This run uses the IHP SG13G2 PDK with a modified .lib file. The gates' delay, capacitance and power values were changed, so the results differ from those of the original IHP SG13G2. The other PDK files (.lef, .gds, wire RC) are unchanged.

==> config.mk <==
export PLATFORM = ihp-sg13g2
export DESIGN_NAME = interval_timer_ctrl_flat
export DESIGN_NICKNAME = d
export VERILOG_FILES = /design/src/rtl/interval_timer_ctrl_if.sv /design/src/rtl/interval_timer_ctrl.sv /design/src/flat_wrapper.sv
export SDC_FILE = /design/constraint.sdc
export NUM_CORES = 1
export LEC_CHECK = 0
export BUFFER_PORTS_ARGS = -buffer_cell sg13g2_buf_2
export CAP_MARGIN = 20
export CELL_PAD_IN_SITES_DETAIL_PLACEMENT = 1
export CELL_PAD_IN_SITES_GLOBAL_PLACEMENT = 2
export CORE_AREA = 30 30 120 123
export DETAILED_ROUTE_END_ITERATION = 10
export DIE_AREA = 0 0 150 153
export LIB_FILES = /design/modified/sg13g2_stdcell_typ_1p20V_25C.lib
export PLACE_DENSITY = 0.79
export SLEW_MARGIN = 20
export SYNTH_ARGS = -nofsm -noshare
export SYNTH_HDL_FRONTEND = slang
export SYNTH_SLANG_ARGS = --single-unit
==> constraint.sdc <==
create_clock -name clk -period 2.42 [get_ports clk]
set_input_delay 0.363 -clock clk [delete_from_list [all_inputs] [get_ports clk]]
set_output_delay 0.363 -clock clk [all_outputs]
set_load 0.005 [all_outputs]
==> src/rtl/interval_timer_ctrl_if.sv <==
// rtl/interval_timer_ctrl_if.sv - control/status bundle between an interval timer and its environment
// master : environment side (drives commands and the external counter value)
// slave  : timer side (drives counter control and status)
interface interval_timer_ctrl_if #(
    parameter int WIDTH = 8,
    parameter int EXP_W = 8
);
    logic             clk_enable;
    logic             start;
    logic             stop;
    logic             hold;
    logic             periodic;
    logic [WIDTH-1:0] period;
    logic [WIDTH-1:0] count_q;
    logic             cnt_enable;
    logic             cnt_reset;
    logic             expired;
    logic [EXP_W-1:0] expire_cnt;
    logic             busy;
    logic [1:0]       state;

    modport master (
        output clk_enable, start, stop, hold, periodic, period, count_q,
        input  cnt_enable, cnt_reset, expired, expire_cnt, busy, state
    );

    modport slave (
        input  clk_enable, start, stop, hold, periodic, period, count_q,
        output cnt_enable, cnt_reset, expired, expire_cnt, busy, state
    );
endinterface

==> src/rtl/interval_timer_ctrl.sv <==
// rtl/interval_timer_ctrl.sv - interval timer controller steering an external up-counter
// Ports:
//   clk            rising-edge clock
//   reset          synchronous active-high reset
//   bus (slave)    clk_enable/start/stop/hold/periodic/period/count_q in,
//                  cnt_enable/cnt_reset/expired/expire_cnt/busy/state out
module interval_timer_ctrl #(
    parameter int WIDTH = 8,
    parameter int EXP_W = 8
) (
    input  logic                  clk,
    input  logic                  reset,
    interval_timer_ctrl_if.slave  bus
);

    typedef enum logic [1:0] {
        IDLE  = 2'b00,
        RUN   = 2'b01,
        PAUSE = 2'b10
    } state_e;

    localparam logic [WIDTH-1:0] ONE     = {{(WIDTH-1){1'b0}}, 1'b1};
    localparam logic [EXP_W-1:0] EXP_MAX = '1;

    state_e           state_q, state_d;
    logic [WIDTH-1:0] period_q, period_d;
    logic             periodic_q, periodic_d;
    logic             expired_q, expired_d;
    logic [EXP_W-1:0] expire_cnt_q, expire_cnt_d;

    logic run_tick;
    logic term;

    // A tick that would advance the counter in RUN; start/stop pre-empt it.
    assign run_tick = (state_q == RUN) & bus.clk_enable & ~bus.hold & ~bus.start & ~bus.stop;
    // period_q is never 0 while in RUN, so period_q-1 does not wrap here.
    assign term     = run_tick & (bus.count_q == (period_q - ONE));

    // One-shot holds the counter on its last value at term; IDLE clears it next cycle.
    assign bus.cnt_enable = run_tick & ~(term & ~periodic_q);
    assign bus.cnt_reset  = reset | (state_q == IDLE) | bus.start | bus.stop | (term & periodic_q);

    assign bus.expired    = expired_q;
    assign bus.expire_cnt = expire_cnt_q;
    assign bus.busy       = (state_q != IDLE);
    assign bus.state      = state_q;

    always_comb begin
        state_d      = state_q;
        period_d     = period_q;
        periodic_d   = periodic_q;
        expired_d    = 1'b0;
        expire_cnt_d = expire_cnt_q;

        if (bus.stop) begin
            state_d = IDLE;
        end else if (bus.start) begin
            if (bus.period != '0) begin
                state_d      = RUN;
                period_d     = bus.period;
                periodic_d   = bus.periodic;
                expire_cnt_d = '0;
            end else begin
                // Zero period: ignored from IDLE, an abort otherwise.
                state_d = IDLE;
            end
        end else begin
            unique case (state_q)
                RUN: begin
                    if (bus.hold) begin
                        state_d = PAUSE;
                    end else if (term) begin
                        expired_d = 1'b1;
                        if (expire_cnt_q != EXP_MAX) begin
                            expire_cnt_d = expire_cnt_q + 1'b1;
                        end
                        if (!periodic_q) begin
                            state_d = IDLE;
                        end
                    end
                end
                PAUSE: begin
                    if (!bus.hold) begin
                        state_d = RUN;
                    end
                end
                default: begin
                    state_d = IDLE;
                end
            endcase
        end
    end

    always_ff @(posedge clk) begin
        if (reset) begin
            state_q      <= IDLE;
            period_q     <= '0;
            periodic_q   <= 1'b0;
            expired_q    <= 1'b0;
            expire_cnt_q <= '0;
        end else begin
            state_q      <= state_d;
            period_q     <= period_d;
            periodic_q   <= periodic_d;
            expired_q    <= expired_d;
            expire_cnt_q <= expire_cnt_d;
        end
    end

endmodule

==> src/flat_wrapper.sv <==
// flat-port wrapper written by rule: the top's interface ports become plain ports
module interval_timer_ctrl_flat 
#(
    parameter int WIDTH = 8,
    parameter int EXP_W = 8
)
  (clk, reset, bus_clk_enable, bus_start, bus_stop, bus_hold, bus_periodic, bus_period, bus_count_q, bus_cnt_enable, bus_cnt_reset, bus_expired, bus_expire_cnt, bus_busy, bus_state);
  interval_timer_ctrl_if #(.WIDTH(WIDTH), .EXP_W(EXP_W)) bus_i ();
  input  logic clk;
  input  logic reset;
  input wire logic [$bits(bus_i.clk_enable)-1:0] bus_clk_enable;
  input wire logic [$bits(bus_i.start)-1:0] bus_start;
  input wire logic [$bits(bus_i.stop)-1:0] bus_stop;
  input wire logic [$bits(bus_i.hold)-1:0] bus_hold;
  input wire logic [$bits(bus_i.periodic)-1:0] bus_periodic;
  input wire logic [$bits(bus_i.period)-1:0] bus_period;
  input wire logic [$bits(bus_i.count_q)-1:0] bus_count_q;
  output wire logic [$bits(bus_i.cnt_enable)-1:0] bus_cnt_enable;
  output wire logic [$bits(bus_i.cnt_reset)-1:0] bus_cnt_reset;
  output wire logic [$bits(bus_i.expired)-1:0] bus_expired;
  output wire logic [$bits(bus_i.expire_cnt)-1:0] bus_expire_cnt;
  output wire logic [$bits(bus_i.busy)-1:0] bus_busy;
  output wire logic [$bits(bus_i.state)-1:0] bus_state;
  assign bus_i.clk_enable = bus_clk_enable;
  assign bus_i.start = bus_start;
  assign bus_i.stop = bus_stop;
  assign bus_i.hold = bus_hold;
  assign bus_i.periodic = bus_periodic;
  assign bus_i.period = bus_period;
  assign bus_i.count_q = bus_count_q;
  assign bus_cnt_enable = bus_i.cnt_enable;
  assign bus_cnt_reset = bus_i.cnt_reset;
  assign bus_expired = bus_i.expired;
  assign bus_expire_cnt = bus_i.expire_cnt;
  assign bus_busy = bus_i.busy;
  assign bus_state = bus_i.state;
  interval_timer_ctrl #(.WIDTH(WIDTH), .EXP_W(EXP_W)) u_core (.clk(clk), .reset(reset), .bus(bus_i));
endmodule
==> ihp-sg13g2_excerpts/config.mk <==
# From ihp-sg13g2/config.mk (excerpt)
# A value set with ?= is a default, which the design's own settings replace.
export DONT_USE_CELLS += \
sg13g2_lgcp_1 \
sg13g2_sighold \
sg13g2_slgcp_1 \
sg13g2_dfrbp_2
export CORE_MARGIN ?= 17.5
export PLACE_DENSITY ?= 0.65
export MIN_ROUTING_LAYER    ?= Metal2
export MAX_ROUTING_LAYER    ?= Metal5
==> ihp-sg13g2_excerpts/tech.lef <==
# From ihp-sg13g2/lef/sg13g2_tech.lef (excerpt)
LAYER Metal2
  TYPE ROUTING ;
  DIRECTION VERTICAL ;
  PITCH 0.48 ;
  WIDTH 0.20 ;
END Metal2
LAYER Metal3
  TYPE ROUTING ;
  DIRECTION HORIZONTAL ;
  PITCH 0.42 ;
  WIDTH 0.20 ;
END Metal3
LAYER Metal4
  TYPE ROUTING ;
  DIRECTION VERTICAL ;
  PITCH 0.48 ;
  WIDTH 0.20 ;
END Metal4
LAYER Metal5
  TYPE ROUTING ;
  DIRECTION HORIZONTAL ;
  PITCH 0.42 ;
  WIDTH 0.20 ;
END Metal5
# From ihp-sg13g2/lef/sg13g2_stdcell.lef (excerpt)
SITE CoreSite
  CLASS CORE ;
  SIZE 0.48 BY 3.78 ;
END CoreSite
==> ihp-sg13g2_excerpts/setRC.tcl <==
# From ihp-sg13g2/setRC.tcl (excerpt)
# kohm/um and pF/um, for estimates until the routed wires are extracted.
set_layer_rc -layer Metal2 -resistance 2.53519E-03 -capacitance 1.69121E-04
set_layer_rc -layer Metal3 -resistance 1.54329E-03 -capacitance 1.82832E-04
set_layer_rc -layer Metal4 -resistance 6.31424E-04 -capacitance 1.66454E-04
set_layer_rc -layer Metal5 -resistance 6.84051E-04 -capacitance 8.57431E-05
set_wire_rc -signal -resistance 2.07259E-03 -capacitance 1.73072E-04
set_wire_rc -clock -resistance 2.48603E-03 -capacitance 1.44812E-04
==> ihp-sg13g2_excerpts/modified/cells.lib <==
/* modified .lib (not the original values) */
/* An excerpt, not the whole library; the values are the modified ones that the flow read. It holds,
   for a selection of cell families, the type with the most total area after synthesis of the first
   run. Some cells of the worst setup path after synthesis of the first run are included. Delay
   tables are given for some arcs of that path, cut to the rows and columns near its slews and
   loads. Of an arc's conditions, only those that set its delay on the path are kept. The other
   tables are samples, cut to their first index points. Everything else is left out. */
/* /design/modified/sg13g2_stdcell_typ_1p20V_25C.lib (modified) */
library (sg13g2_stdcell_typ_1p20V_25C) {
  delay_model : table_lookup;
  capacitive_load_unit (1,pf);
  leakage_power_unit : "1pW";
  time_unit : "1ns";
  voltage_unit : "1V";
  nom_voltage : 1.2;
  power_lut_template (POWER_7x7ds1) {
    variable_1 : input_transition_time;
    variable_2 : total_output_net_capacitance;
  }
  lu_table_template (TIMING_DELAY_7x7ds1) {
    variable_1 : input_net_transition;
    variable_2 : total_output_net_capacitance;
  }
  power_lut_template (passive_POWER_7x1ds1) {
    variable_1 : input_transition_time;
  }
  cell (sg13g2_a21oi_1) {
    area : 9.072;
    cell_leakage_power : 132.793;
    pin (Y) {
      direction : "output";
      function : "!((A1*A2)+B1)";
      timing () {
        related_pin : "A1";
        timing_sense : negative_unate;
        timing_type : combinational;
        cell_rise (TIMING_DELAY_7x7ds1) {
          index_1 ("0.0186, 0.0966, 0.174");
          index_2 ("0.001, 0.0234");
          values ( \
            "0.0478484, 0.182277", \
            "0.0741008, 0.215385", \
            "0.0884713, 0.243221" \
          );
        }
      }
    }
    pin (A1) {
      direction : "input";
      capacitance : 0.00343587;
    }
    pin (A2) {
      direction : "input";
      capacitance : 0.00347642;
    }
    pin (B1) {
      direction : "input";
      capacitance : 0.00328125;
    }
  }
  cell (sg13g2_and4_1) {
    area : 14.5152;
    cell_leakage_power : 136.718;
    pin (X) {
      direction : "output";
      function : "(A*B*C*D)";
      timing () {
        related_pin : "C";
        timing_sense : positive_unate;
        timing_type : combinational;
        cell_rise (TIMING_DELAY_7x7ds1) {
          index_1 ("0.0966, 0.174, 0.3294");
          index_2 ("0.001, 0.0234, 0.039");
          values ( \
            "0.286974, 0.433106, 0.512624", \
            "0.324732, 0.472873, 0.552606", \
            "0.384179, 0.537847, 0.618198" \
          );
        }
      }
    }
    pin (A) {
      direction : "input";
      capacitance : 0.00184842;
    }
    pin (B) {
      direction : "input";
      capacitance : 0.00194672;
    }
    pin (C) {
      direction : "input";
      capacitance : 0.00194313;
    }
    pin (D) {
      direction : "input";
      capacitance : 0.00194934;
    }
  }
  cell (sg13g2_buf_8) {
    area : 23.5872;
    cell_leakage_power : 1039.04;
    pin (X) {
      direction : "output";
      function : "A";
      timing () {
        related_pin : "A";
        timing_sense : positive_unate;
        timing_type : combinational;
        cell_rise (TIMING_DELAY_7x7ds1) {
          index_1 ("0.0186, 0.0966");
          index_2 ("0.001, 0.1872");
          values ( \
            "0.0743076, 0.171186", \
            "0.124592, 0.223034" \
          );
        }
      }
    }
    pin (A) {
      direction : "input";
      capacitance : 0.0071096;
    }
  }
  cell (sg13g2_dfrbpq_1) {
    area : 48.9888;
    cell_leakage_power : 587.093;
    pin (Q) {
      direction : "output";
      function : "IQ";
      timing () {
        related_pin : "CLK";
        timing_sense : non_unate;
        timing_type : rising_edge;
        cell_rise (TIMING_DELAY_7x7ds1) {
          index_1 ("0.0186, 0.0966");
          index_2 ("0.001, 0.0234, 0.039");
          values ( \
            "0.232905, 0.330118, 0.394659", \
            "0.288886, 0.386956, 0.45167" \
          );
        }
      }
    }
    pin (CLK) {
      direction : "input";
      capacitance : 0.00232653;
      internal_power () {
        rise_power (passive_POWER_7x1ds1) {
          index_1 ("0.0186, 0.0966, 0.174");
          values ( \
            "0.015576, 0.0150313, 0.0150685" \
          );
        }
      }
    }
    pin (D) {
      direction : "input";
      capacitance : 0.00119248;
    }
    pin (RESET_B) {
      direction : "input";
      capacitance : 0.00427279;
    }
    ff (IQ,IQN) {
      clear : "RESET_B'";
      clocked_on : "CLK";
      next_state : "D";
    }
  }
  cell (sg13g2_inv_1) {
    area : 5.4432;
    cell_leakage_power : 69.9336;
    pin (Y) {
      direction : "output";
      function : "!(A)";
      timing () {
        related_pin : "A";
        timing_sense : negative_unate;
        timing_type : combinational;
        cell_rise (TIMING_DELAY_7x7ds1) {
          index_1 ("0.0186, 0.0966");
          index_2 ("0.001, 0.0234, 0.039");
          values ( \
            "0.0255002, 0.105272, 0.15889", \
            "0.0493934, 0.15795, 0.213704" \
          );
        }
      }
    }
    pin (A) {
      direction : "input";
      capacitance : 0.0029248;
    }
  }
  cell (sg13g2_mux2_1) {
    area : 18.144;
    cell_leakage_power : 423.703;
    pin (X) {
      direction : "output";
      function : "(!S*A0)+(S*A1)";
      timing () {
        related_pin : "A0";
        timing_sense : positive_unate;
        timing_type : combinational;
        cell_rise (TIMING_DELAY_7x7ds1) {
          index_1 ("0.0186, 0.0966");
          index_2 ("0.001, 0.0234");
          values ( \
            "0.12753, 0.241528", \
            "0.184858, 0.299392" \
          );
        }
      }
    }
    pin (A0) {
      direction : "input";
      capacitance : 0.00222444;
    }
    pin (A1) {
      direction : "input";
      capacitance : 0.00230769;
    }
    pin (S) {
      direction : "input";
      capacitance : 0.00404025;
    }
  }
  cell (sg13g2_nand2_1) {
    area : 7.2576;
    pin (Y) {
      direction : "output";
      function : "!(A*B)";
      timing () {
        related_pin : "B";
        timing_sense : negative_unate;
        timing_type : combinational;
        cell_fall (TIMING_DELAY_7x7ds1) {
          index_1 ("0.174, 0.3294");
          index_2 ("0.001, 0.0234, 0.039");
          values ( \
            "0.109477, 0.290611, 0.390723", \
            "0.136653, 0.366427, 0.479067" \
          );
        }
      }
    }
    pin (A) {
      direction : "input";
      capacitance : 0.00271277;
    }
    pin (B) {
      direction : "input";
      capacitance : 0.00279943;
    }
  }
  cell (sg13g2_nand2b_1) {
    area : 9.072;
    cell_leakage_power : 194.213;
    pin (Y) {
      direction : "output";
      function : "!(!A_N*B)";
      internal_power () {
        related_pin : "B";
        rise_power (POWER_7x7ds1) {
          index_1 ("0.0186, 0.0966");
          index_2 ("0.001, 0.0234");
          values ( \
            "0.00358526, 0.00385396", \
            "0.00333138, 0.00362248" \
          );
        }
      }
    }
    pin (A_N) {
      direction : "input";
      capacitance : 0.00210765;
    }
    pin (B) {
      direction : "input";
      capacitance : 0.00284385;
    }
  }
  cell (sg13g2_nand4_1) {
    area : 10.8864;
    pin (Y) {
      direction : "output";
      function : "!(A*B*C*D)";
      timing () {
        related_pin : "D";
        timing_sense : negative_unate;
        timing_type : combinational;
        cell_rise (TIMING_DELAY_7x7ds1) {
          index_1 ("0.0186, 0.0966");
          index_2 ("0.001, 0.0234");
          values ( \
            "0.0505817, 0.148172", \
            "0.100016, 0.213056" \
          );
        }
      }
    }
    pin (A) {
      direction : "input";
      capacitance : 0.00269877;
    }
    pin (B) {
      direction : "input";
      capacitance : 0.00282972;
    }
    pin (C) {
      direction : "input";
      capacitance : 0.00284733;
    }
    pin (D) {
      direction : "input";
      capacitance : 0.00281938;
    }
  }
  cell (sg13g2_nor3_2) {
    area : 16.3296;
    pin (Y) {
      direction : "output";
      function : "!(A+B+C)";
      timing () {
        related_pin : "A";
        timing_sense : negative_unate;
        timing_type : combinational;
        cell_fall (TIMING_DELAY_7x7ds1) {
          index_1 ("0.0186, 0.0966");
          index_2 ("0.001, 0.0468");
          values ( \
            "0.0333661, 0.102965", \
            "0.0718991, 0.162905" \
          );
        }
      }
    }
    pin (A) {
      direction : "input";
      capacitance : 0.00495333;
    }
    pin (B) {
      direction : "input";
      capacitance : 0.00494655;
    }
    pin (C) {
      direction : "input";
      capacitance : 0.00479179;
    }
  }
  cell (sg13g2_nor4_1) {
    area : 10.8864;
    cell_leakage_power : 185.557;
    pin (Y) {
      direction : "output";
      function : "!(A+B+C+D)";
      internal_power () {
        related_pin : "D";
        rise_power (POWER_7x7ds1) {
          index_1 ("0.0186, 0.0966");
          index_2 ("0.001, 0.0234");
          values ( \
            "0.00449066, 0.00487309", \
            "0.00428006, 0.00458493" \
          );
        }
      }
    }
    pin (A) {
      direction : "input";
      capacitance : 0.0025686;
    }
    pin (B) {
      direction : "input";
      capacitance : 0.00258258;
    }
    pin (C) {
      direction : "input";
      capacitance : 0.0025562;
    }
    pin (D) {
      direction : "input";
      capacitance : 0.00243603;
    }
  }
  cell (sg13g2_o21ai_1) {
    area : 9.072;
    cell_leakage_power : 245.682;
    pin (Y) {
      direction : "output";
      function : "!((A1+A2)*B1)";
      timing () {
        related_pin : "A1";
        timing_sense : negative_unate;
        timing_type : combinational;
        cell_rise (TIMING_DELAY_7x7ds1) {
          index_1 ("0.0186, 0.0966, 0.174");
          index_2 ("0.001, 0.0234, 0.039");
          values ( \
            "0.124325, 0.415946, 0.61563", \
            "0.177348, 0.47622, 0.67643", \
            "0.211824, 0.527803, 0.728746" \
          );
        }
      }
    }
    pin (A1) {
      direction : "input";
      capacitance : 0.00256238;
    }
    pin (A2) {
      direction : "input";
      capacitance : 0.00253886;
    }
    pin (B1) {
      direction : "input";
      capacitance : 0.00243932;
    }
  }
  cell (sg13g2_or2_1) {
    area : 9.072;
    cell_leakage_power : 153.959;
    pin (X) {
      direction : "output";
      function : "(A+B)";
      timing () {
        related_pin : "A";
        timing_sense : positive_unate;
        timing_type : combinational;
        cell_rise (TIMING_DELAY_7x7ds1) {
          index_1 ("0.0186, 0.0966");
          index_2 ("0.001, 0.0234");
          values ( \
            "0.069331, 0.150479", \
            "0.115042, 0.196834" \
          );
        }
      }
    }
    pin (A) {
      direction : "input";
      capacitance : 0.00249344;
    }
    pin (B) {
      direction : "input";
      capacitance : 0.00232009;
    }
  }
  cell (sg13g2_tiehi) {
    area : 7.2576;
    cell_leakage_power : 85.3572;
    pin (L_HI) {
      direction : "output";
      function : "1";
    }
  }
  cell (sg13g2_xor2_1) {
    area : 14.5152;
    cell_leakage_power : 208.843;
    pin (X) {
      direction : "output";
      function : "(A^B)";
      timing () {
        related_pin : "B";
        timing_sense : positive_unate;
        timing_type : combinational;
        when : "!A";
        cell_rise (TIMING_DELAY_7x7ds1) {
          index_1 ("0.0186, 0.0966, 0.174");
          index_2 ("0.001, 0.0234, 0.039");
          values ( \
            "0.129506, 0.35179, 0.505535", \
            "0.183684, 0.409726, 0.564774", \
            "0.22052, 0.446693, 0.601722" \
          );
        }
      }
    }
    pin (A) {
      direction : "input";
      capacitance : 0.0064347;
    }
    pin (B) {
      direction : "input";
      capacitance : 0.00575188;
    }
  }
}
Results with the modified .lib:
# The excerpt's cells in the synthesized netlist of the first run
[synth_cells_by_type]
columns = ["lib_cell", "n", "area_um2"]
rows = [
  ["dfrbpq_1", 20, 979.8],
  ["nand2b_1", 22, 199.6],
  ["nor4_1", 16, 174.2],
  ["a21oi_1", 14, 127.0],
  ["nand2_1", 14, 101.6],
  ["xor2_1", 5, 72.6],
  ["buf_8", 3, 70.8],
  ["o21ai_1", 7, 63.5],
  ["nand4_1", 5, 54.4],
  ["or2_1", 5, 45.4],
  ["inv_1", 8, 43.5],
  ["mux2_1", 2, 36.3],
  ["and4_1", 2, 29.0],
  ["nor3_2", 1, 16.3],
  ["tiehi", 1, 7.3],
  ["other types (19)", 45, 513.5],
  ["total", 170, 2534.7],
]

# Worst setup path after synthesis of the first run, arc by arc
# OpenSTA, ideal clock, no wires.
[synth_path_start]
kind = "in2out"
port_arrival_ns = 0.3630
[synth_path_arcs]
columns = ["lib_cell", "arc", "edge_in_out", "input_slew_ns", "fanout", "output_load_pF", "cell_delay_ns", "t_out_ns"]
rows = [
  ["xor2_1", "B->X", "rise->rise", 0.0000, 3, 0.0079, 0.1847, 0.5477],
  ["and4_1", "C->X", "rise->rise", 0.1657, 1, 0.0049, 0.3464, 0.8941],
  ["nor3_2", "A->Y", "rise->fall", 0.0841, 9, 0.0232, 0.1082, 1.0022],
  ["nor4_2", "A->Y", "fall->rise", 0.0969, 5, 0.0184, 0.3066, 1.3088],
  ["nand2_1", "B->Y", "rise->fall", 0.2828, 1, 0.0027, 0.1449, 1.4537],
  ["nand4_1", "D->Y", "fall->rise", 0.0893, 1, 0.0050, 0.1153, 1.5690],
]
[synth_capture]
t_arrival_ns = 1.5690
required_ns = 2.0570
setup_slack_ns = 0.4880

Results with the modified .lib:
==> out/qor.yml, run 1 <==
grt_first_pass_wirelength_um: 9470
floorplan.die_area_sq_um: 23000
p_total_uw: 921
hold_slack_ns: 0.349
holdPathEnd: "u_core.periodic_q$_SDFFE_PP0P_"
initial_core_util: 0.311
synth_top_area_cell: "dfrbpq_1"
well_tap_count: 0
holdBufCountCts: 0
holdCritPathClass: "input port to flop"
syn_to_final_growth_pct: 21.5
total_leakage_power_nw: 444
track_usage: 0.0376
cts.root.buffer_cell: "buf_4"
i_o_pin_count: 37
cts_buffers: 5
worst_ep_required_time_ns: 2.06
grt_remaining_overflow: 0
reg2reg_setup_slack_ns: 0.21
place_hpwl_um: 5120
pwr_density_cell_nw_per_um2: 299
clk_pin_slew_worst_paths_ns: 0.05
first_pass_iters: 4
layout-drive-gt1-share: 0.228
synthDominantCellAreaShare: 0.387
detail_route.wl_per_cell_um: 26.6
source_of_the_worst_hold_timing_path: "bus_periodic"
die_x_um: 150
synthesis.yosys.warnings: 1
layout.cells.most_common_list: "37 x buf_2, 22 x nand2b_1, 20 x tiehi, 16 x nor4_1, 15 x dfrbpq_1"
final_nets: 262
synth_area_per_cell_sq_um: 14.9
drv_slew: 0
cts_tree: "built"
first_global_vias: 1459
rr_startpoint: "u_core.period_q[4]$_SDFFE_PP0P_"
avgViaCountPerCell: 5.66
dp.cells: 226
drv_fanout: 0
synth_area_sq_um: 2530
hold_viol: 0
total_core_area_sq_um: 8140
detailroute.via_count: 1341
instances_no_fill: 237
timing.final.setup_violations: 0
clock_path_buffers: 2
postPlaceCellArea_sq_um: 2950
drt_first_iter_violations: 66
insertedDiodeCount: 0
finalCritPeriodShare: 0.961
core.rowCount: 24
cap_viol_max_count: 0
gp_routability_congestion: 0.483
grt_max_degree: 9
share_of_synthesized_area_occupied_by_flip_flops_and_latches: 0.387
stdcell_area_sq_um: 3080
worst_skew_pair.late_latency_ns: 0.26
fmax_ghz: 0.430
ys_seq_elements: 20
final_antenna_net_count: 0
die_height_um: 153
reg2regPathDepth: 8
rsz_0062_raised_after_global_routing: "true"
critical_path_class: "flop to output pin"
route.detailed.drc: 0
hold_path_depth: 3
worst_ep_arrival_time_ns: 1.96
fin_crit_ns: 2.33
yosysUniqueCellTypes: 34
fin_worst_skew_ns: 0.00528
worst_pin_slew_ns: 0.361
mostFrequentLayoutCell: "buf_2"
antenna_found_initial: 0
postLayoutCoreUtil: 0.378
place.port_buffers: 36
syn_inst: 170
rel_slew_slack: 0.856
rr_endpoint: "u_core.bus.expire_cnt[0]$_SDFFE_PP0P_"
vdd.ir_drop.worst_uv: 2320
postRouteWirelength_um: 6300
outcome: "finished clean"
worstPathMaxFanout: 4
netlist_top_cells_area: "dfrbpq_1 39%, nand2b_1 7.9%, nor4_1 6.9%, a21oi_1 5.0%, nand2_1 4.0%"
cts_max_level: 2
crit_path_start_kind: "flop"
tritoncts_num_sinks: 20
end_kind: "output pin"
cell type report:
class,count,area [sq um]
fill,609,5060
multi-input combinational,134,1400
sequential,20,989
timing repair buffer,50,430
tie,20,145
clock buffer,5,72.6
inverter,8,43.5
registers in the layout, summed over array words and instances, names as in the netlist:
register and cells:
u_core.bus.expire_cnt 8, u_core.bus.expired 1, u_core.bus.state 2, u_core.period_q 8, u_core.periodic_q 1
synthesized netlist by cell type:
| cell type | instances |
|---|---|
| xor2_1 | 5 |
| buf_2 | 1 |
| or4_1 | 1 |
| nor4_2 | 2 |
| o21ai_1 | 7 |
| buf_1 | 2 |
| nand2b_1 | 22 |
| nor3_1 | 7 |
| a21o_1 | 7 |
| and2_1 | 1 |
| a21oi_2 | 1 |
| and4_1 | 2 |
| a21oi_1 | 14 |
| nand4_1 | 5 |
| nand2_1 | 14 |
| nand3b_1 | 1 |
| or2_2 | 1 |
| nor2b_1 | 1 |
| or3_2 | 1 |
| inv_1 | 8 |
| nor2_1 | 4 |
| nor3_2 | 1 |
| or3_1 | 2 |
| nand3_1 | 6 |
| and3_1 | 1 |
| xnor2_1 | 3 |
| buf_8 | 3 |
| mux2_1 | 2 |
| tiehi | 1 |
| buf_4 | 1 |
| or2_1 | 5 |
| dfrbpq_1 | 20 |
| a221oi_1 | 2 |
| nor4_1 | 16 |
worst max-delay path by stage:
stage                                         start              to  slack, ns
finish              u_core.period_q[4]$_SDFFE_PP0P_   bus_cnt_reset       0.09
global route        u_core.period_q[4]$_SDFFE_PP0P_   bus_cnt_reset      -0.01
CTS                 u_core.period_q[2]$_SDFFE_PP0P_   bus_cnt_reset       0.01
detailed placement                   bus_count_q[7]  bus_cnt_enable       0.21
global placement                     bus_count_q[7]  bus_cnt_enable       0.23
floorplan                            bus_count_q[7]   bus_cnt_reset       0.49
metal layers:
layer   track usage  vias to the layer above  wire, um  part of all wire
Metal4            0                        0        31            0.0049
Metal2       0.0930                      594      3520              0.56
Metal5            0                        -         0                 0
Metal1            -                      741         -                 -
Metal3       0.0605                        6      2750              0.44
stage by stage:
stage | TNS, ns | setup WS (ns)
3_3_place_gp | 0 | 0.234
2_1_floorplan | 0 | 0.488
6_report | 0 | 0.0949
3_5_place_dp | 0 | 0.208
5_1_grt | -0.0226 | -0.0137
4_1_cts | 0 | 0.0144
what timing repair did:
action | CTS | global route
setup endpoints to repair | 1 | 2
pin swaps | 1 | 7
cloned | 0 | 0
setup buffers | 0 | 6
gates resized for setup | 1 | 6
where the power goes:
part / switching, mW / internal [mW] / total, mW
sequential: 0.00647 / 0.641 / 0.648
combinational: 0.0439 / 0.0645 / 0.108
clock: 0.0705 / 0.0946 / 0.166
logic make-up (layout without fill, tap and decap cells):
| logic type | after synthesis | after routing | share of synthesized area |
|---|---|---|---|
| AO/OA/AOI/OAI | 31 | 31 | 0.127 |
| XOR/XNOR | 8 | 8 | 0.0458 |
| buffers and inverters | 15 | 63 | 0.0601 |
| flip-flops | 20 | 20 | 0.387 |
| multiplexers | 2 | 2 | 0.0143 |
| other | 1 | 20 | 0.00286 |
| AND/OR/NAND/NOR | 93 | 93 | 0.363 |
worst max-delay path, stage by stage, from the launching register on:
cell      delay, ns
dfrbpq_2       0.33
xor2_1         0.24
xnor2_1        0.24
nand4_1        0.26
nor4_2         0.24
nand2_2        0.15
nand4_1        0.12
buf_2          0.13
(Power assumes the default switching activity.)
==> inputs of run 2 (changes only) <==
--- a/config.mk
+++ b/config.mk
@@ -9,11 +9,12 @@
 export CAP_MARGIN = 20
 export CELL_PAD_IN_SITES_DETAIL_PLACEMENT = 1
 export CELL_PAD_IN_SITES_GLOBAL_PLACEMENT = 2
-export CORE_AREA = 30 30 120 123
+export CORE_AREA = 20 20 110 113
 export DETAILED_ROUTE_END_ITERATION = 10
-export DIE_AREA = 0 0 150 153
+export DIE_AREA = 0 0 130 133
 export LIB_FILES = /design/modified/sg13g2_stdcell_typ_1p20V_25C.lib
 export PLACE_DENSITY = 0.79
+export RECOVER_POWER = 50
 export SLEW_MARGIN = 20
 export SYNTH_ARGS = -nofsm -noshare
 export SYNTH_HDL_FRONTEND = slang
Results with the modified .lib:
==> run 2 against run 1 <==
Against the previous run: final cell count increased by 0.42%; clock skew is 0.0019 ns higher; sequential power about the same; combinational power barely moved; total power shrank 0.68%; sequential share of layout area up 0.13 points; wire length decreased by 10%; worst setup slack improved by 0.010 ns; global-route usage grew 0.82 points; register-to-register slack about the same; critical endpoint unchanged.
==> out/qor.yml, run 2 (synthesis gave the netlist of run 1 again) <==
holdBufCountCts: 0
vdd.ir_drop.worst_uv: 5400
drt_first_iter_violations: 93
fin_crit_ns: 2.31
worst_skew_pair.late_latency_ns: 0.25
grt_max_degree: 9
mostFrequentLayoutCell: "buf_1"
place.port_buffers: 36
avgViaCountPerCell: 5.79
cts_tree: "built"
rr_startpoint: "u_core.period_q[4]$_SDFFE_PP0P_"
postPlaceCellArea_sq_um: 2970
grt_first_pass_wirelength_um: 8890
multiInputGateArea_sq_um: 1400
worst_ep_arrival_time_ns: 1.95
layout.cells.most_common_list: "26 x buf_1, 25 x buf_2, 22 x nand2b_1, 20 x tiehi, 16 x nor4_1"
cap_viol_max_count: 0
die_height_um: 133
worst_pin_slew_ns: 0.377
final_nets: 263
drv_slew: 0
worst_slack_ns: 0.105
outcome: "finished clean"
cts.root.buffer_cell: "buf_4"
floorplan.die_area_sq_um: 17300
cts_max_level: 2
initial_core_util: 0.325
postRouteWirelength_um: 5640
worst_ep_required_time_ns: 2.06
startpoint_of_the_most_critical_setup_path: "u_core.period_q[4]$_SDFFE_PP0P_"
drv_fanout: 0
grt_remaining_overflow: 0
end_kind: "output pin"
insertedDiodeCount: 0
clock_path_buffers: 2
fmax_ghz: 0.432
pwr_density_cell_nw_per_um2: 298
tritoncts_num_sinks: 20
layout.area.seq_sq_um: 989
detailroute.via_count: 1377
die_x_um: 130
place_hpwl_um: 4560
syn_to_final_growth_pct: 21.0
total_core_area_sq_um: 7800
hold_viol: 0
first_global_vias: 1455
cts_buffers: 5
track_usage: 0.0458
timing.final.setup_violations: 0
crit_path_start_kind: "flop"
final_antenna_net_count: 0
worstPathMaxFanout: 4
critical_path_class: "flop to output pin"
stdcell_area_sq_um: 3070
source_of_the_worst_hold_timing_path: "reset"
instances_no_fill: 238
core.rowCount: 23
p_total_uw: 915
layout-drive-gt1-share: 0.176
well_tap_count: 0
filler_cell_count: 594
first_pass_iters: 4
gp_routability_congestion: 0.500
hold_slack_ns: 0.327
antenna_found_initial: 0
clk_pin_slew_worst_paths_ns: 0.05
total_leakage_power_nw: 409
detail_route.wl_per_cell_um: 23.7
dp.cells: 229
fin_worst_skew_ns: 0.00719
setup-tns-final_ns: 0
rel_slew_slack: 0.850
rsz_0062_raised_after_global_routing: "true"
route.detailed.drc: 0
pre_cts_slack_ns: 0.181
finalCritPeriodShare: 0.957
postLayoutCoreUtil: 0.393
holdCritPathClass: "input port to flop"
i_o_pin_count: 37
[run 2: changes by cell type in the layout (fill, tap and decap cells not counted), sizes merged]
cell,before,now
buf,55,56
[run 2: final cells by class]
class,count,area share
inverter,8,0.0142
tie,20,0.0473
sequential,20,0.322
timing repair buffer,51,0.136
clock buffer,5,0.0237
multi-input combinational,134,0.457
[run 2: path summary, 6_finish.rpt]
| kind | slack, ns | endpoint | depth (start not counted) |
|---|---|---|---|
| worst min register to register | 0.43 | u_core.bus.expire_cnt[7]$_SDFFE_PP0P_ | 2 |
| worst max-delay path | 0.11 | bus_cnt_reset | 7 |
| worst min-delay path | 0.33 | u_core.period_q[3]$_SDFFE_PP0P_ | 2 |
| worst max register to register | 0.21 | u_core.bus.expire_cnt[0]$_SDFFE_PP0P_ | 8 |
[run 2: worst max-delay path, stage by stage (launching register included)]
cell and delay (ns):
dfrbpq_2 0.31, xor2_1 0.25, xnor2_1 0.26, nand4_1 0.25
nor4_2 0.27, nand2_1 0.15, nand4_1 0.10, buf_2 0.13
[run 2: layer usage]
layer / vias to the layer above / track usage / share of wire / wire, um
Metal1: 741 / - / - / -
Metal2: 625 / 0.120 / 0.56 / 3150
Metal3: 11 / 0.0699 / 0.42 / 2380
Metal4: 0 / 0 / 0.020 / 113
Metal5: - / 0 / 0 / 0
[run 2: power by group]
part | internal, mW | total (mW) | switching [mW]
Clock | 0.0945 | 0.161 | 0.0658
Sequential | 0.641 | 0.647 | 0.00592
Combinational | 0.0639 | 0.107 | 0.0434
[run 2: repair_timing]
| action | 4_1_cts | 5_1_grt |
|---|---|---|
| setup endpoints to repair | 1 | 2 |
| setup buffers | 1 | 3 |
| gates cloned | 0 | 0 |
| gates resized for setup | 1 | 6 |
| pin swaps | 1 | 8 |
==> inputs of run 3 (changes only) <==
--- a/config.mk
+++ b/config.mk
@@ -9,13 +9,12 @@
 export CAP_MARGIN = 20
 export CELL_PAD_IN_SITES_DETAIL_PLACEMENT = 1
 export CELL_PAD_IN_SITES_GLOBAL_PLACEMENT = 2
-export CORE_AREA = 20 20 110 113
+export CORE_AREA = 20 20 113 116
 export DETAILED_ROUTE_END_ITERATION = 10
-export DIE_AREA = 0 0 130 133
+export DIE_AREA = 0 0 133 136
 export LIB_FILES = /design/modified/sg13g2_stdcell_typ_1p20V_25C.lib
-export PLACE_DENSITY = 0.79
+export PLACE_DENSITY = 0.75
 export RECOVER_POWER = 50
-export SLEW_MARGIN = 20
 export SYNTH_ARGS = -nofsm -noshare
 export SYNTH_HDL_FRONTEND = slang
 export SYNTH_SLANG_ARGS = --single-unit
Results with the modified .lib:
==> run 3 against run 2 <==
Against the previous run: register-to-register slack got worse by 0.02 ns; hold slack improved by 0.0057 ns; clock skew increased by 0.00062 ns; highest routed layer unchanged; flip-flop and latch count unchanged; final cell count increased by 2.5%; clock-buffer cell count unchanged; largest cell class unchanged; first-iteration DRC count decreased by 55%; wire length increased by 6.6%; die area increased by 4.6%; via count increased by 1.6%; combinational power about the same.
==> out/qor.yml, run 3 (synthesis gave the netlist of run 1 again) <==
worst_ep_required_time_ns: 2.06
final_antenna_net_count: 0
final_nets: 269
postRouteWirelength_um: 6020
crit_path_start_kind: "flop"
i_o_pin_count: 37
worst_skew_pair.late_latency_ns: 0.26
die_height_um: 136
end_kind: "output pin"
cts_buffers: 5
detailroute.via_count: 1399
setup-tns-final_ns: 0
grt_first_pass_wirelength_um: 9150
drv_slew: 0
p_total_uw: 925
insertedDiodeCount: 0
fin_crit_ns: 2.31
cts_tree: "built"
well_tap_count: 0
grt_remaining_overflow: 0
clock_path_buffers: 2
power.share.clock: 0.183
drv_fanout: 0
outcome: "finished clean"
switching_share: 0.135
filler_cell_count: 644
antenna_found_initial: 0
critical-path-top-cell-by-count: "buf_2"
fin_worst_skew_ns: 0.00781
hold_viol: 0
netSwitchingPower_uw: 125
cts.root.buffer_cell: "buf_4"
timing.critical_path.slowest_stage_cell: "dfrbpq_2"
drt_first_iter_violations: 42
grt_max_degree: 9
reg2reg_setup_slack_ns: 0.19
cap_viol_max_count: 0
vdd.ir_drop.worst_uv: 2770
pwr_density_cell_nw_per_um2: 297
postLayoutCoreUtil: 0.370
metal3_wirelength_um: 2550
cp_num_buf_inv: 2
sequentialPowerShare: 0.699
syn_to_final_growth_pct: 22.8
rsz_0062_raised_after_global_routing: "true"
critical_path_class: "flop to output pin"
critPathTopFamily: "simple AND/OR/NAND/NOR gates"
route.detailed.drc: 0
tritoncts_num_sinks: 20
floorplan.die_area_sq_um: 18100
gp_routability_congestion: 0.488
layout-drive-gt1-share: 0.176
power_frac_comb: 0.119
holdCritPathClass: "input port to flop"
timing.critical_path.cells: "or3_1 -> o21ai_1 -> nand4_1 -> nor4_2 -> buf_2 -> a21oi_2 -> buf_2"
total_leakage_power_nw: 463
first_global_vias: 1501
metal4_wirelength_um: 37
worst_ep_arrival_time_ns: 1.95
layout.cells.most_common_list: "32 x buf_1, 25 x buf_2, 22 x nand2b_1, 20 x tiehi, 16 x nor4_1"
total_core_area_sq_um: 8400
cts_max_level: 2
max_stage_delay_ns: 0.32
rel_slew_slack: 0.811
die_x_um: 133
route.top_layer_used: "Metal4"
timing.final.setup_violations: 0
first_pass_iters: 4
place_hpwl_um: 4680
finalCritPeriodShare: 0.955
worst_pin_slew_ns: 0.473
track_usage: 0.0466
avgViaCountPerCell: 5.73
core.rowCount: 24
detail_route.wl_per_cell_um: 24.7
fmax_ghz: 0.433
clk_pin_slew_worst_paths_ns: 0.06
routedLengthmetal2_um: 3420
holdBufCountCts: 0
place.port_buffers: 36
initial_core_util: 0.302
internal-power_uw: 800
mostFrequentLayoutCell: "buf_1"
worstPathMaxFanout: 5
-- run 3: cell count changes in the layout (fill, tap and decap cells not counted), sizes merged --
cell / change
buf: +6
-- run 3: worst reg2reg max path: stages (launching register included) --
cell      delay, ns
dfrbpq_2       0.32
or3_1          0.23
o21ai_1        0.26
nand4_1        0.25
nor4_2         0.26
buf_2          0.19
buf_1          0.16
a21oi_2        0.15
mux2_1         0.23
-- run 3: path summary, 6_finish.rpt --
| path | startpoint | to | depth (start not counted) |
|---|---|---|---|
| max | u_core.period_q[2]$_SDFFE_PP0P_ | bus_cnt_enable | 7 |
| min | bus_periodic | u_core.periodic_q$_SDFFE_PP0P_ | 3 |
| max reg2reg | u_core.period_q[2]$_SDFFE_PP0P_ | u_core.bus.expire_cnt[0]$_SDFFE_PP0P_ | 8 |
| min reg2reg | u_core.bus.expire_cnt[7]$_SDFFE_PP0P_ | u_core.bus.expire_cnt[7]$_SDFFE_PP0P_ | 2 |
-- run 3: timing repair --
item | 4_1_cts | 5_1_grt
setup endpoints to repair | 1 | 2
setup buffers | 0 | 11
gates resized for setup | 1 | 7
pin swaps | 1 | 9
-- run 3: area by class of cell --
type / count / area [sq um] / area share
clock buffer: 5 / 72.6 / 0.0233
tie: 20 / 145 / 0.0466
timing repair buffer: 57 / 459 / 0.147
sequential: 20 / 989 / 0.318
multi-input combinational: 134 / 1400 / 0.451
inverter: 8 / 43.5 / 0.0140
-- run 3: power groups by stage --
| stage | registers [mW] | logic, mW | clock network [mW] |
|---|---|---|---|
| CTS | 0.645 | 0.105 | 0.173 |
| detailed placement | 0.656 | 0.104 | 0 |
| global placement | 0.656 | 0.104 | 0 |
| global route | 0.646 | 0.121 | 0.185 |
| finish | 0.646 | 0.110 | 0.169 |
| floorplan | 0.653 | 0.0788 | 0 |
-- run 3: stage by stage --
step	cell area, sq um	worst slack, ns	hold slack [ns]	instances
floorplan	2670	0.488	0.397	189
CTS	3040	0.00859	0.332	233
finish	3110	0.109	0.333	244
global route	3110	-0.0347	0.329	244
detailed placement	2960	0.145	0.420	228
global placement	2960	0.201	0.462	228
-- run 3: metal layers --
layer   GRT usage  vias up
Metal4          0        0
Metal3     0.0703        6
Metal1          -      752
Metal2      0.124      641
Metal5          0        -
